`src/rtl/cvae_write_cmp.sv`:
```
// Snoops state-SRAM writes, compares each against the golden ROM one cycle later,
// and keeps the saturating error count, first-error address and write count.
module cvae_write_cmp #(
   parameter int DATA_WIDTH  = 32,
   parameter int ADDR_WIDTH  = 16,
   parameter int ERR_WIDTH   = 16,
   parameter int STATE_WORDS = 13,
   parameter int GOLD_DEPTH  = 780
) (
   input  logic                  clk_i,
   input  logic                  rst_ni,
   input  logic                  clear_i,
   input  logic                  snoop_en_i,
   input  logic                  err_inc_i,
   input  logic                  mon_wea_i,
   input  logic [ADDR_WIDTH-1:0] mon_addr_i,
   input  logic [DATA_WIDTH-1:0] mon_wdata_i,
   output logic [ADDR_WIDTH-1:0] gold_addr_o,
   input  logic [DATA_WIDTH-1:0] gold_rdata_i,
   output logic [ERR_WIDTH-1:0]  err_cnt_o,
   output logic [ADDR_WIDTH-1:0] first_err_addr_o,
   output logic [ADDR_WIDTH:0]   wr_cnt_o
);

   logic                  wr_v_q, wr_v_d;
   logic [ADDR_WIDTH-1:0] wr_addr_q, wr_addr_d;
   logic [DATA_WIDTH-1:0] wr_data_q, wr_data_d;
   logic [ERR_WIDTH-1:0]  err_q, err_d;
   logic [ADDR_WIDTH-1:0] first_q, first_d;
   logic                  seen_q, seen_d;
   logic [ADDR_WIDTH:0]   wr_cnt_q, wr_cnt_d;
   logic                  cap;
   logic                  bad;
   logic [ERR_WIDTH:0]    err_sum;

   assign cap = snoop_en_i & mon_wea_i;
   // Golden ROM is addressed with the live write address so its data lines up with the capture.
   assign gold_addr_o = cap ? mon_addr_i : '0;

   assign bad = wr_v_q & ((wr_addr_q < ADDR_WIDTH'(STATE_WORDS)) |
                          (wr_addr_q >= ADDR_WIDTH'(GOLD_DEPTH)) |
                          (wr_data_q != gold_rdata_i));

   always_comb begin
      wr_v_d    = cap;
      wr_addr_d = cap ? mon_addr_i : wr_addr_q;
      wr_data_d = cap ? mon_wdata_i : wr_data_q;
      err_sum   = {1'b0, err_q} + (ERR_WIDTH+1)'(bad) + (ERR_WIDTH+1)'(err_inc_i);
      err_d     = err_sum[ERR_WIDTH] ? '1 : err_sum[ERR_WIDTH-1:0];
      first_d   = first_q;
      seen_d    = seen_q;
      wr_cnt_d  = wr_cnt_q;
      if (bad && !seen_q) begin
         first_d = wr_addr_q;
         seen_d  = 1'b1;
      end
      if (cap && (wr_cnt_q != '1)) begin
         wr_cnt_d = wr_cnt_q + (ADDR_WIDTH+1)'(1);
      end
      if (clear_i) begin
         wr_v_d   = 1'b0;
         err_d    = '0;
         first_d  = '0;
         seen_d   = 1'b0;
         wr_cnt_d = '0;
      end
   end

   always_ff @(posedge clk_i or negedge rst_ni) begin
      if (!rst_ni) begin
         wr_v_q    <= 1'b0;
         wr_addr_q <= '0;
         wr_data_q <= '0;
         err_q     <= '0;
         first_q   <= '0;
         seen_q    <= 1'b0;
         wr_cnt_q  <= '0;
      end else begin
         wr_v_q    <= wr_v_d;
         wr_addr_q <= wr_addr_d;
         wr_data_q <= wr_data_d;
         err_q     <= err_d;
         first_q   <= first_d;
         seen_q    <= seen_d;
         wr_cnt_q  <= wr_cnt_d;
      end
   end

   assign err_cnt_o        = err_q;
   assign first_err_addr_o = first_q;
   assign wr_cnt_o         = wr_cnt_q;

endmodule

```
`config.mk`:
```
export PLATFORM = ihp-sg13g2
export DESIGN_NAME = cvae_write_cmp
export DESIGN_NICKNAME = d
export VERILOG_FILES = /design/src/rtl/cvae_write_cmp.sv
export SDC_FILE = /design/constraint.sdc
export NUM_CORES = 1
export LEC_CHECK = 0
export BUFFER_PORTS_ARGS = -buffer_cell sg13g2_buf_2
export CORE_MARGIN = 30
export CORE_UTILIZATION = 53
export CTS_CLUSTER_DIAMETER = 100
export DETAILED_ROUTE_END_ITERATION = 10
export MAX_ROUTING_LAYER = Metal4
export PLACE_DENSITY = 0.82
export SYNTH_ARGS = -nofsm -noshare
export SYNTH_HDL_FRONTEND = slang
export SYNTH_SLANG_ARGS = --single-unit
```
`constraint.sdc`:
```
create_clock -name clk_i -period 1.5 [get_ports clk_i]
set_input_delay 0.075 -clock clk_i [delete_from_list [all_inputs] [get_ports clk_i]]
set_output_delay 0.075 -clock clk_i [all_outputs]
set_load 0.005 [all_outputs]
```
==> metrics.txt, run 1 <==
CTS tree=done; WL per Instance=roughly 30 um; Slew Limit Fails=0; Slew @ Worst Pin=~0.34 ns; vias in the first global route=4172; antenna diode count=0; clock root buffer=buf_4; RSZ-0062 raised after global routing=yes; worst setup path class=register to register; final worst slack=-0.0807 ns; total placed cells including tap cells=approximately 600; Initial Util=0.535; Initial DRC Count=about 210; number of I/O port buffers=150; # Taps=0; initial antenna violation count=0; worst rel slew slack=0.864; area delta synth->final=30.7%; syn avg cell area=20.3 sq um; Metal3 routed WL=between 8000 and 9000 um; failing checks=fanout limit, setup timing; clk sinks=just under 100; fraction of layout cells with a size suffix above 1=0.287; total number of vias=~4000; outcome=complete, but fails checks; WL Metal4=517 um; Setup Viol. Count Final=32; slowest CP cell=nor4_2; Max Clk Rate=633 MHz; All-Layer GR Usage=0.107; largest net degree at the start of global routing=17; CP dominant cell by count=nand4_1; clock-pin slew on the worst setup and hold paths=about 0.04 ns; Critical Path AT=roughly 1.8 ns; dpl hpwl=around 17000 um; part of the Yosys area used for sequential elements=0.546; syn_nets=~520; PwrDens=around 520 nW/um^2; first-pass GRT wire length=between 30000 and 40000 um; Routed WL=between 20000 and 25000 um; overall power=approximately 6000 uW; total of max-cap violations=0; GPL Wtd Cong=around 0.74; Fin. Hold Viols=0; synthesized area=a little under 9000 sq um; max-fanout violation count=1; Crit path largest cell delay=between 0.2 and 0.3 ns; Max clock buf depth=2; post-layout util=0.700; H-tree Lvls=4; Final Non-Filler Cells=between 600 and 700; VDD IR max=0.00765 V; IO Pins=151; crit share post-route=1.05; Die Wd=around 190 um; Crit Path Max Fanout=7; Worst Setup End Kind=register; worst path required time=about 1.7 ns; via/cell ratio=roughly 5.7; worst hold path class=input port to register; drt first pass iters=4; DRC=0; Cell Chain, Critical Path=nor4_2 > nand4_1 > nor4_2 > nand4_1 > nand4_1 > buf_1 > or4_1 > o21ai_1; Synth warnings=1; Min Clock Period, post-route=around 1.6 ns; full die area=about 36000 sq um; Syn Inst Count=437; Synth cell types=35; Synth Flop Type=dfrbpq_1; leakage=between 0.4 and 0.5 uW; #FFs+latches synth=about 100; WL Metal2=between 10000 and 15000 um; Layout Skew=slightly below 0.008 ns; Skew-Pair Late Insertion Delay=about 0.34 ns; ANT nets after route=0; CTS Buf Count=17; core area=about 17000 sq um; Remaining Overflow, GRT=0; fin nets=765; Die Span Y=between 150 and 200 um; row count=34; Startpoint Class=register
## state kept, by name (all words and copies together), names as in the netlist
| register | cells |
|---|---|
| seen_q | 1 |
| wr_addr_q | 16 |
| wr_cnt_o | 17 |
| wr_v_q | 1 |
| err_cnt_o | 16 |
| first_err_addr_o | 16 |
| wr_data_q | 32 |
## cell families after synthesis
group / Yosys count / synth area share
DFF: 99 / 0.546
AOI/OAI and AO/OA: 40 / 0.0494
buffers and inverters: 35 / 0.0396
muxes: 48 / 0.0983
and+or+nand+nor: 161 / 0.178
xor gates and xnor gates: 54 / 0.0883
## timing repair
action                     in CTS  in global routing
hold buffers                   48                  0
setup endpoints to repair      29                 32
pin swaps                       8                 10
gates cloned                    0                  0
resized for setup               8                  1
hold endpoints to repair       48                  0
setup buffers                   0                  4
## synth_stat cells, types with 3 or more instances
cell type,n,area (sq um)
and3_1,5,63.5
dfrbpq_1,99,4850
a21o_1,16,203
nand4_1,22,240
nor4_1,3,32.7
xor2_1,12,174
o21ai_1,12,109
mux2_1,47,853
buf_1,14,102
and2_1,40,363
nand3_1,19,172
or4_2,4,65.3
or4_1,3,43.5
a21oi_1,8,72.6
nor4_2,4,87.1
inv_1,11,59.9
nand2_1,18,131
xnor2_1,42,610
nor3_1,5,45.4
buf_8,5,118
buf_4,5,72.6
nor2_1,22,160
nor2b_1,6,54.4
## stage by stage
stage	area, sq um	hold WS (ns)	TNS, ns	setup WS (ns)
final	11600	0.0420	-1.20	-0.0807
after global placement	10300	0.264	0	0.0222
after detailed placement	10300	0.265	-0.260	-0.0365
after global routing	11600	0.0386	-5.30	-0.229
after CTS	11600	0.0262	-0.318	-0.0337
after floorplan	8880	0.172	0	0.103
## power breakdown
group	internal [uW]	total (uW)	switching (uW)
Clock	831	1490	659
Combinational	361	586	226
Sequential	3810	3910	106
## final timing paths
path | start | endpoint | slack, ns | cells after the start
setup / recovery | wr_addr_q[15]$_DFFE_PN0P_ | err_cnt_o[0]$_DFF_PN0_ | -0.08 | 8
hold / removal | clear_i | wr_cnt_o[16]$_DFFE_PN0P_ | 0.04 | 3
setup reg to reg | wr_addr_q[15]$_DFFE_PN0P_ | err_cnt_o[0]$_DFF_PN0_ | -0.08 | 8
hold reg to reg | seen_q$_DFFE_PN0P_ | seen_q$_DFFE_PN0P_ | 0.32 | 2
max in group asynchronous | rst_ni | first_err_addr_o[10]$_DFFE_PN0P_ | 1.03 | 3
min in group asynchronous | rst_ni | wr_cnt_o[12]$_DFFE_PN0P_ | 0.15 | 2
## critical path, delay by kind of cell, from the launching register on
kind	cells	cell delay, ns
AO/OA/AOI/OAI	1	0.07
flip-flops	1	0.20
buffers and inverters	1	0.12
AND/OR/NAND/NOR	6	1.05
## routing by layer
layer	track usage	part of all wire
Metal2	0.197	0.56
Metal4	0.00357	0.025
Metal3	0.117	0.41
Metal5	-	0
## cell usage in the layout, fill, tap and decap left out, drive strengths merged
cell	Yosys	final
nor4	7	7
nor3	6	6
a21o	16	16
xnor2	42	42
nor2	22	22
nor2b	6	6
a21oi	10	10
a22oi	1	1
xor2	12	12
mux2	48	48
or3	2	2
nand4	22	22
inv	11	24
nand3	19	19
a221oi	1	1
o21ai	12	12
buf	24	216
or2	2	2
and4	2	2
dlygate4sd3	0	48
nand2	18	18
nand2b	3	3
and2	40	40
or4	7	7
dfrbpq	99	99
and3	5	5
## cell type report
cell class                 count  area, sq um
multi-input combinational    303         3680
sequential                    99         4860
timing repair buffer         247         2550
fill                         721         4990
clock inverter                13         70.8
inverter                      11         59.9
clock buffer                  17          392
No activity file was read; power rests on OpenSTA's default activity.
==> run 2, diff against run 1 <==
--- a/config.mk
+++ b/config.mk
@@ -7,11 +7,10 @@
 export LEC_CHECK = 0
 export BUFFER_PORTS_ARGS = -buffer_cell sg13g2_buf_2
 export CORE_MARGIN = 30
-export CORE_UTILIZATION = 53
+export CORE_UTILIZATION = 31
 export CTS_CLUSTER_DIAMETER = 100
 export DETAILED_ROUTE_END_ITERATION = 10
 export MAX_ROUTING_LAYER = Metal4
-export PLACE_DENSITY = 0.82
 export SYNTH_ARGS = -nofsm -noshare
 export SYNTH_HDL_FRONTEND = slang
 export SYNTH_SLANG_ARGS = --single-unit
==> metrics.txt, run 2 (same netlist as run 1, synthesis figures left out) <==
outcome=complete, but fails checks; failing checks=fanout limit, setup timing; drt first pass iters=4 (unchanged); Routed WL=22500 um (+7.8%); H-tree Lvls=4 (unchanged); DRC=0 (unchanged); CTS Buf Count=17 (unchanged); most common cell after layout, fill and taps aside=buf_2; fraction of layout cells with a size suffix above 1=0.292 (+0.00542); leakage=1.09 uW (+170%); Crit Path Max Fanout=8 (+1); dpl cell area=10500 sq um (+1.4%); RSZ-0062 raised after global routing=yes; worst rel slew slack=0.878 (+0.0139); post-place setup slack=-0.157 ns (-0.120 ns); clock root buffer=buf_8; worst setup path class=register to register; Die Wd=229 um (+21%); All-Layer GR Usage=0.0799 (-0.0271); Cell Chain, Critical Path=xnor2_1 > nand4_1 > nor4_2 > buf_2 > nand3_1 > nand3_1 > buf_8 > mux2_1 > and2_1; IO Pins=151 (unchanged); full die area=52600 sq um (+46%); Design Area, Final=12100 sq um (+4.2%); antenna diode count=0 (unchanged); PwrDens=577 nW/um^2 (+12%); Crit path largest cell delay=0.21 ns (-0.04 ns); max FFs per register=32 (unchanged); Fin. Hold Viols=0 (unchanged); Critical Path AT=1.73 ns (-0.06 ns); ANT nets after route=0 (unchanged); row count=44 (+29%); clk sinks=99 (unchanged); final worst slack=-0.0378 ns (+0.0429 ns); vias in the first global route=4382 (+5.0%); Startpoint Class=register; GPL Wtd Cong=0.718 (-2.6%); total of max-cap violations=0 (unchanged); worst path bufs/invs=2 (+1); post-layout util=0.431 (-0.269); Worst Setup End Kind=register; Remaining Overflow, GRT=0 (unchanged); Initial DRC Count=168 (-21%); via/cell ratio=5.67 (-1.1%); Die Span Y=229 um (+21%); CTS tree=done; number of I/O port buffers=150 (unchanged); Slew Limit Fails=0 (unchanged); largest net degree at the start of global routing=17 (unchanged); Layout Skew=0.00706 ns (-0.000688 ns); # Taps=0 (unchanged); Register-to-Register Path Depth=9 (+1); WL per Instance=31.8 um (+5.0%); total number of vias=4012 (+1.5%); clock-pin slew on the worst setup and hold paths=0.03 ns (about the same); Initial Util=0.316 (-0.219); crit share post-route=1.03 (-0.0286); dpl hpwl=17700 um (+6.9%); first-pass GRT wire length=33100 um (+7.4%); initial antenna violation count=0 (unchanged); Max Clk Rate=650 MHz (+2.8%); worst path required time=1.69 ns (-0.02 ns); Min Clock Period, post-route=1.54 ns (-0.0429 ns); largest register by flop count=wr_data_q; Skew-Pair Late Insertion Delay=0.30 ns (-0.04 ns); overall power=6980 uW (+16%); fin nets=783 (+2.4%); max-fanout violation count=1 (unchanged); CP dominant cell by count=nand3_1; slowest CP cell=nor4_2; Worst path depth=9 (+1); Hold Worst Slack=0.0175 ns (-0.0245 ns); Setup Viol. Count Final=24 (-25%); core area=28100 sq um (+69%); Slew @ Worst Pin=0.307 ns (-0.0348 ns); worst hold path class=input port to asynchronous set/reset pin; Max clock buf depth=2 (unchanged); most frequent cells in the layout=157 x buf_2, 90 x dfrbpq_1, 61 x buf_1; area delta synth->final=36.2%; VDD IR max=0.0113 V (+48%); top cell family by delay on the critical path=simple AND/OR/NAND/NOR gates
run 2: cell type report:
class | count | area [sq um]
repair buffers | 265 | 2650
fillers | 1661 | 16000
flip-flops and latches | 99 | 4870
multi-input cells | 303 | 3700
inverters | 11 | 59.9
clock buffers | 17 | 749
clock inverters | 13 | 70.8
run 2: through the flow:
| stage | std cells | TNS, ns |
|---|---|---|
| after global placement | 623 | -3.00 |
| after global routing | 708 | -5.90 |
| after detailed placement | 623 | -3.64 |
| after floorplan | 437 | 0 |
| final | 708 | -0.456 |
| after CTS | 704 | -1.23 |
run 2: path summary, 6_finish.rpt:
check | slack [ns] | startpoint | end
min in group clk_i | 0.03 | mon_addr_i[13] | wr_addr_q[13]$_DFFE_PN0P_
setup / recovery | -0.04 | wr_data_q[29]$_DFFE_PN0P_ | first_err_addr_o[1]$_DFFE_PN0P_
hold reg to reg | 0.30 | seen_q$_DFFE_PN0P_ | seen_q$_DFFE_PN0P_
setup reg to reg | -0.04 | wr_data_q[29]$_DFFE_PN0P_ | first_err_addr_o[1]$_DFFE_PN0P_
max in group asynchronous | 1.00 | rst_ni | wr_cnt_o[6]$_DFFE_PN0P_
hold / removal | 0.02 | rst_ni | first_err_addr_o[1]$_DFFE_PN0P_
run 2: per-layer routing:
metal	track usage	wire [um]	vias up
Metal1	-	-	2130
Metal3	0.0941	10200	60
Metal2	0.142	11900	1822
Metal5	-	0	-
Metal4	0	338	0
run 2: repair_timing:
action,4_1_cts,5_1_grt
hold buffers,41,1
setup buffers,10,4
setup endpoints to repair,32,36
hold endpoints to repair,41,1
pin swaps,11,7
resized for setup,12,3
run 2: power by group:
group | internal (uW) | total [uW] | switching (uW)
registers | 3820 | 3920 | 102
logic | 371 | 610 | 239
clock network | 1620 | 2450 | 824
==> run 3, diff against run 2 <==
--- a/config.mk
+++ b/config.mk
@@ -6,11 +6,13 @@
 export NUM_CORES = 1
 export LEC_CHECK = 0
 export BUFFER_PORTS_ARGS = -buffer_cell sg13g2_buf_2
+export CORE_ASPECT_RATIO = 0.6
 export CORE_MARGIN = 30
-export CORE_UTILIZATION = 31
+export CORE_UTILIZATION = 45
 export CTS_CLUSTER_DIAMETER = 100
 export DETAILED_ROUTE_END_ITERATION = 10
 export MAX_ROUTING_LAYER = Metal4
+export PLACE_DENSITY = 0.71
 export SYNTH_ARGS = -nofsm -noshare
 export SYNTH_HDL_FRONTEND = slang
 export SYNTH_SLANG_ARGS = --single-unit
==> metrics.txt, run 3 (same netlist as run 1, synthesis figures left out) <==
outcome=complete, but fails checks; failing checks=fanout limit, setup timing; Initial Util=0.464 (+0.148); CTS tree=done; antenna diode count=0 (unchanged); VDD IR max=0.00513 V (-55%); largest register by flop count=wr_data_q; Die Span Y=169 um (-26%); drt first pass iters=4 (unchanged); IO Pins=151 (unchanged); Skew-Pair Late Insertion Delay=0.30 ns (about the same); max FFs per register=32 (unchanged); WL per Instance=31.8 um (about the same); Max clock buf depth=2 (unchanged); PwrDens=579 nW/um^2 (+0.45%); Hold Startpoint=mon_addr_i[2]; Int Power=5810 uW (about the same); total of max-cap violations=0 (unchanged); GPL Wtd Cong=0.723 (+0.70%); Logic pwr share=0.086 (about the same); clock-pin slew on the worst setup and hold paths=0.03 ns (about the same); row count=28 (-36%); Critical Path AT=1.73 ns (about the same); clock power share=0.349 (-0.002); core area=19200 sq um (-32%); crit share post-route=1.03 (+0.00225); Crit Path Max Fanout=4 (-4); Worst Setup End Kind=register; worst hold stages=3; Setup Viol. Count Final=26 (+8.3%); Slew Limit Fails=0 (unchanged); Register-to-Register Path Depth=9 (unchanged); post-place setup slack=-0.153 ns (+0.00347 ns); fraction of layout cells with a size suffix above 1=0.319 (+0.0261); Routed WL=22200 um (-1.5%); sequential fraction of design power=0.565 (+0.003); Startpoint Class=register; Slew @ Worst Pin=0.341 ns (+0.0341 ns); CTS Buf Count=17 (unchanged); fin nets=772 (-1.4%); via/cell ratio=5.80 (+2.4%); Min Clock Period, post-route=1.54 ns (+0.00338 ns); Hold Worst Slack=0.0182 ns (+0.000671 ns); Max Clk Rate=649 MHz (-0.22%); leakage=0.549 uW (-50%); total number of vias=4045 (+0.82%); max-fanout violation count=1 (unchanged); Worst R2R End=first_err_addr_o[5]$_DFFE_PN0P_; # Taps=0 (unchanged); Die Wd=241 um (+5.3%); clk sinks=99 (unchanged); GRT busiest layer=Metal2; most common cell after layout, fill and taps aside=buf_2; overall power=6950 uW (-0.34%); Fillers=909 (-45%); H-tree Lvls=4 (unchanged); FF+latch area=4880 sq um (+0.30%); first-pass GRT wire length=32600 um (-1.4%); R2R Setup Slk=-0.04 ns (about the same); worst setup path class=register to register; Min-Delay Endpoint=wr_addr_q[2]$_DFFE_PN0P_; area delta synth->final=35.2%; GR Util Metal4=0 (unchanged); RSZ-0062 raised after global routing=yes; grt Metal2 use=0.178 (+0.0360); largest net degree at the start of global routing=17 (unchanged); Fin. Hold Viols=0 (unchanged); dpl hpwl=17700 um (about the same); worst path required time=1.69 ns (about the same); R2R Path Start=wr_data_q[8]$_DFFE_PN0P_; initial antenna violation count=0 (unchanged); worst rel slew slack=0.864 (-0.0136); routing usage on Metal3=0.117 (+0.0227); Remaining Overflow, GRT=0 (unchanged); vias in the first global route=4380 (-0.046%); sw frac=0.165 (-0.00217); worst hold path class=input port to register; post-layout util=0.627 (+0.196); clock root buffer=buf_8; full die area=40700 sq um (-22%); ANT nets after route=0 (unchanged); All-Layer GR Usage=0.0998 (+0.0199); Layout Skew=0.00592 ns (-0.00114 ns); most frequent cells in the layout=164 x buf_2, 82 x dfrbpq_1, 49 x buf_1; switching power=1150 uW (-1.6%); number of I/O port buffers=150 (unchanged); Initial DRC Count=251 (+49%); DRC=0 (unchanged); final worst slack=-0.0412 ns (-0.00338 ns); Multi-input gate area=3700 sq um (about the same)
-- run 3: cell types whose count changed in the layout (fill, tap and decap cells not counted), moves of 2 or more --
cell | previous run | this run
buf_1 | 61 | 49
buf_8 | 4 | 6
buf_2 | 157 | 164
dfrbpq_1 | 90 | 82
dlygate4sd3_1 | 42 | 35
dfrbpq_2 | 9 | 17
-- run 3: power by group through the flow --
stage          logic (uW)  registers, uW  clock network (uW)
2_1_floorplan         294           3910                   0
3_3_place_gp          522           3940                   0
3_5_place_dp          536           3940                   0
4_1_cts               602           3920                2460
5_1_grt               653           3950                2550
6_report              599           3930                2420
-- run 3: metrics by stage --
| step | instance area (sq um) | TNS [ns] | std cells |
|---|---|---|---|
| 6_report | 12000 | -0.609 | 697 |
| 5_1_grt | 12000 | -4.61 | 697 |
| 4_1_cts | 12000 | -1.32 | 693 |
| 3_5_place_dp | 10500 | -3.15 | 624 |
| 3_3_place_gp | 10500 | -1.16 | 624 |
| 2_1_floorplan | 8880 | 0 | 437 |
-- run 3: routing by layer --
layer,routed length [um],vias up
Metal5,0,-
Metal4,439,0
Metal3,10100,82
Metal2,11700,1857
Metal1,-,2106
-- run 3: worst max path at each step --
stage                               from                              end  slack, ns  cells after the start
5_1_grt        wr_data_q[21]$_DFFE_PN0P_          err_cnt_o[10]$_DFF_PN0_      -0.17                      9
3_3_place_gp    wr_data_q[9]$_DFFE_PN0P_  first_err_addr_o[1]$_DFFE_PN0P_      -0.08                      9
6_report        wr_data_q[8]$_DFFE_PN0P_  first_err_addr_o[5]$_DFFE_PN0P_      -0.04                      9
4_1_cts        wr_data_q[16]$_DFFE_PN0P_  first_err_addr_o[1]$_DFFE_PN0P_      -0.08                      9
2_1_floorplan   wr_addr_q[5]$_DFFE_PN0P_          err_cnt_o[10]$_DFF_PN0_       0.10                     10
3_5_place_dp    wr_data_q[7]$_DFFE_PN0P_  first_err_addr_o[1]$_DFFE_PN0P_      -0.15                      9
-- run 3: area by class of cell --
class | count | area share
sequential | 99 | 0.407
multi-input combinational | 303 | 0.308
timing repair buffer | 254 | 0.212
clock buffer | 17 | 0.0624
clock inverter | 13 | 0.00589
inverter | 11 | 0.00499
-- run 3: critical path, cell delays in order (launching register included) --
cell,delay (ns)
dfrbpq_2,0.19
xnor2_1,0.09
nand4_1,0.15
nor4_2,0.22
buf_2,0.14
nand3_1,0.11
nand3_1,0.16
buf_1,0.11
mux2_2,0.17
and2_1,0.08
-- run 3: timing repair --
item,in CTS,in global routing
setup buffers,4,5
endpoints found under the setup margin,32,36
pin swaps,22,12
hold buffers,35,0
cloned,0,0
resized for setup,20,7
hold endpoints to repair,35,0
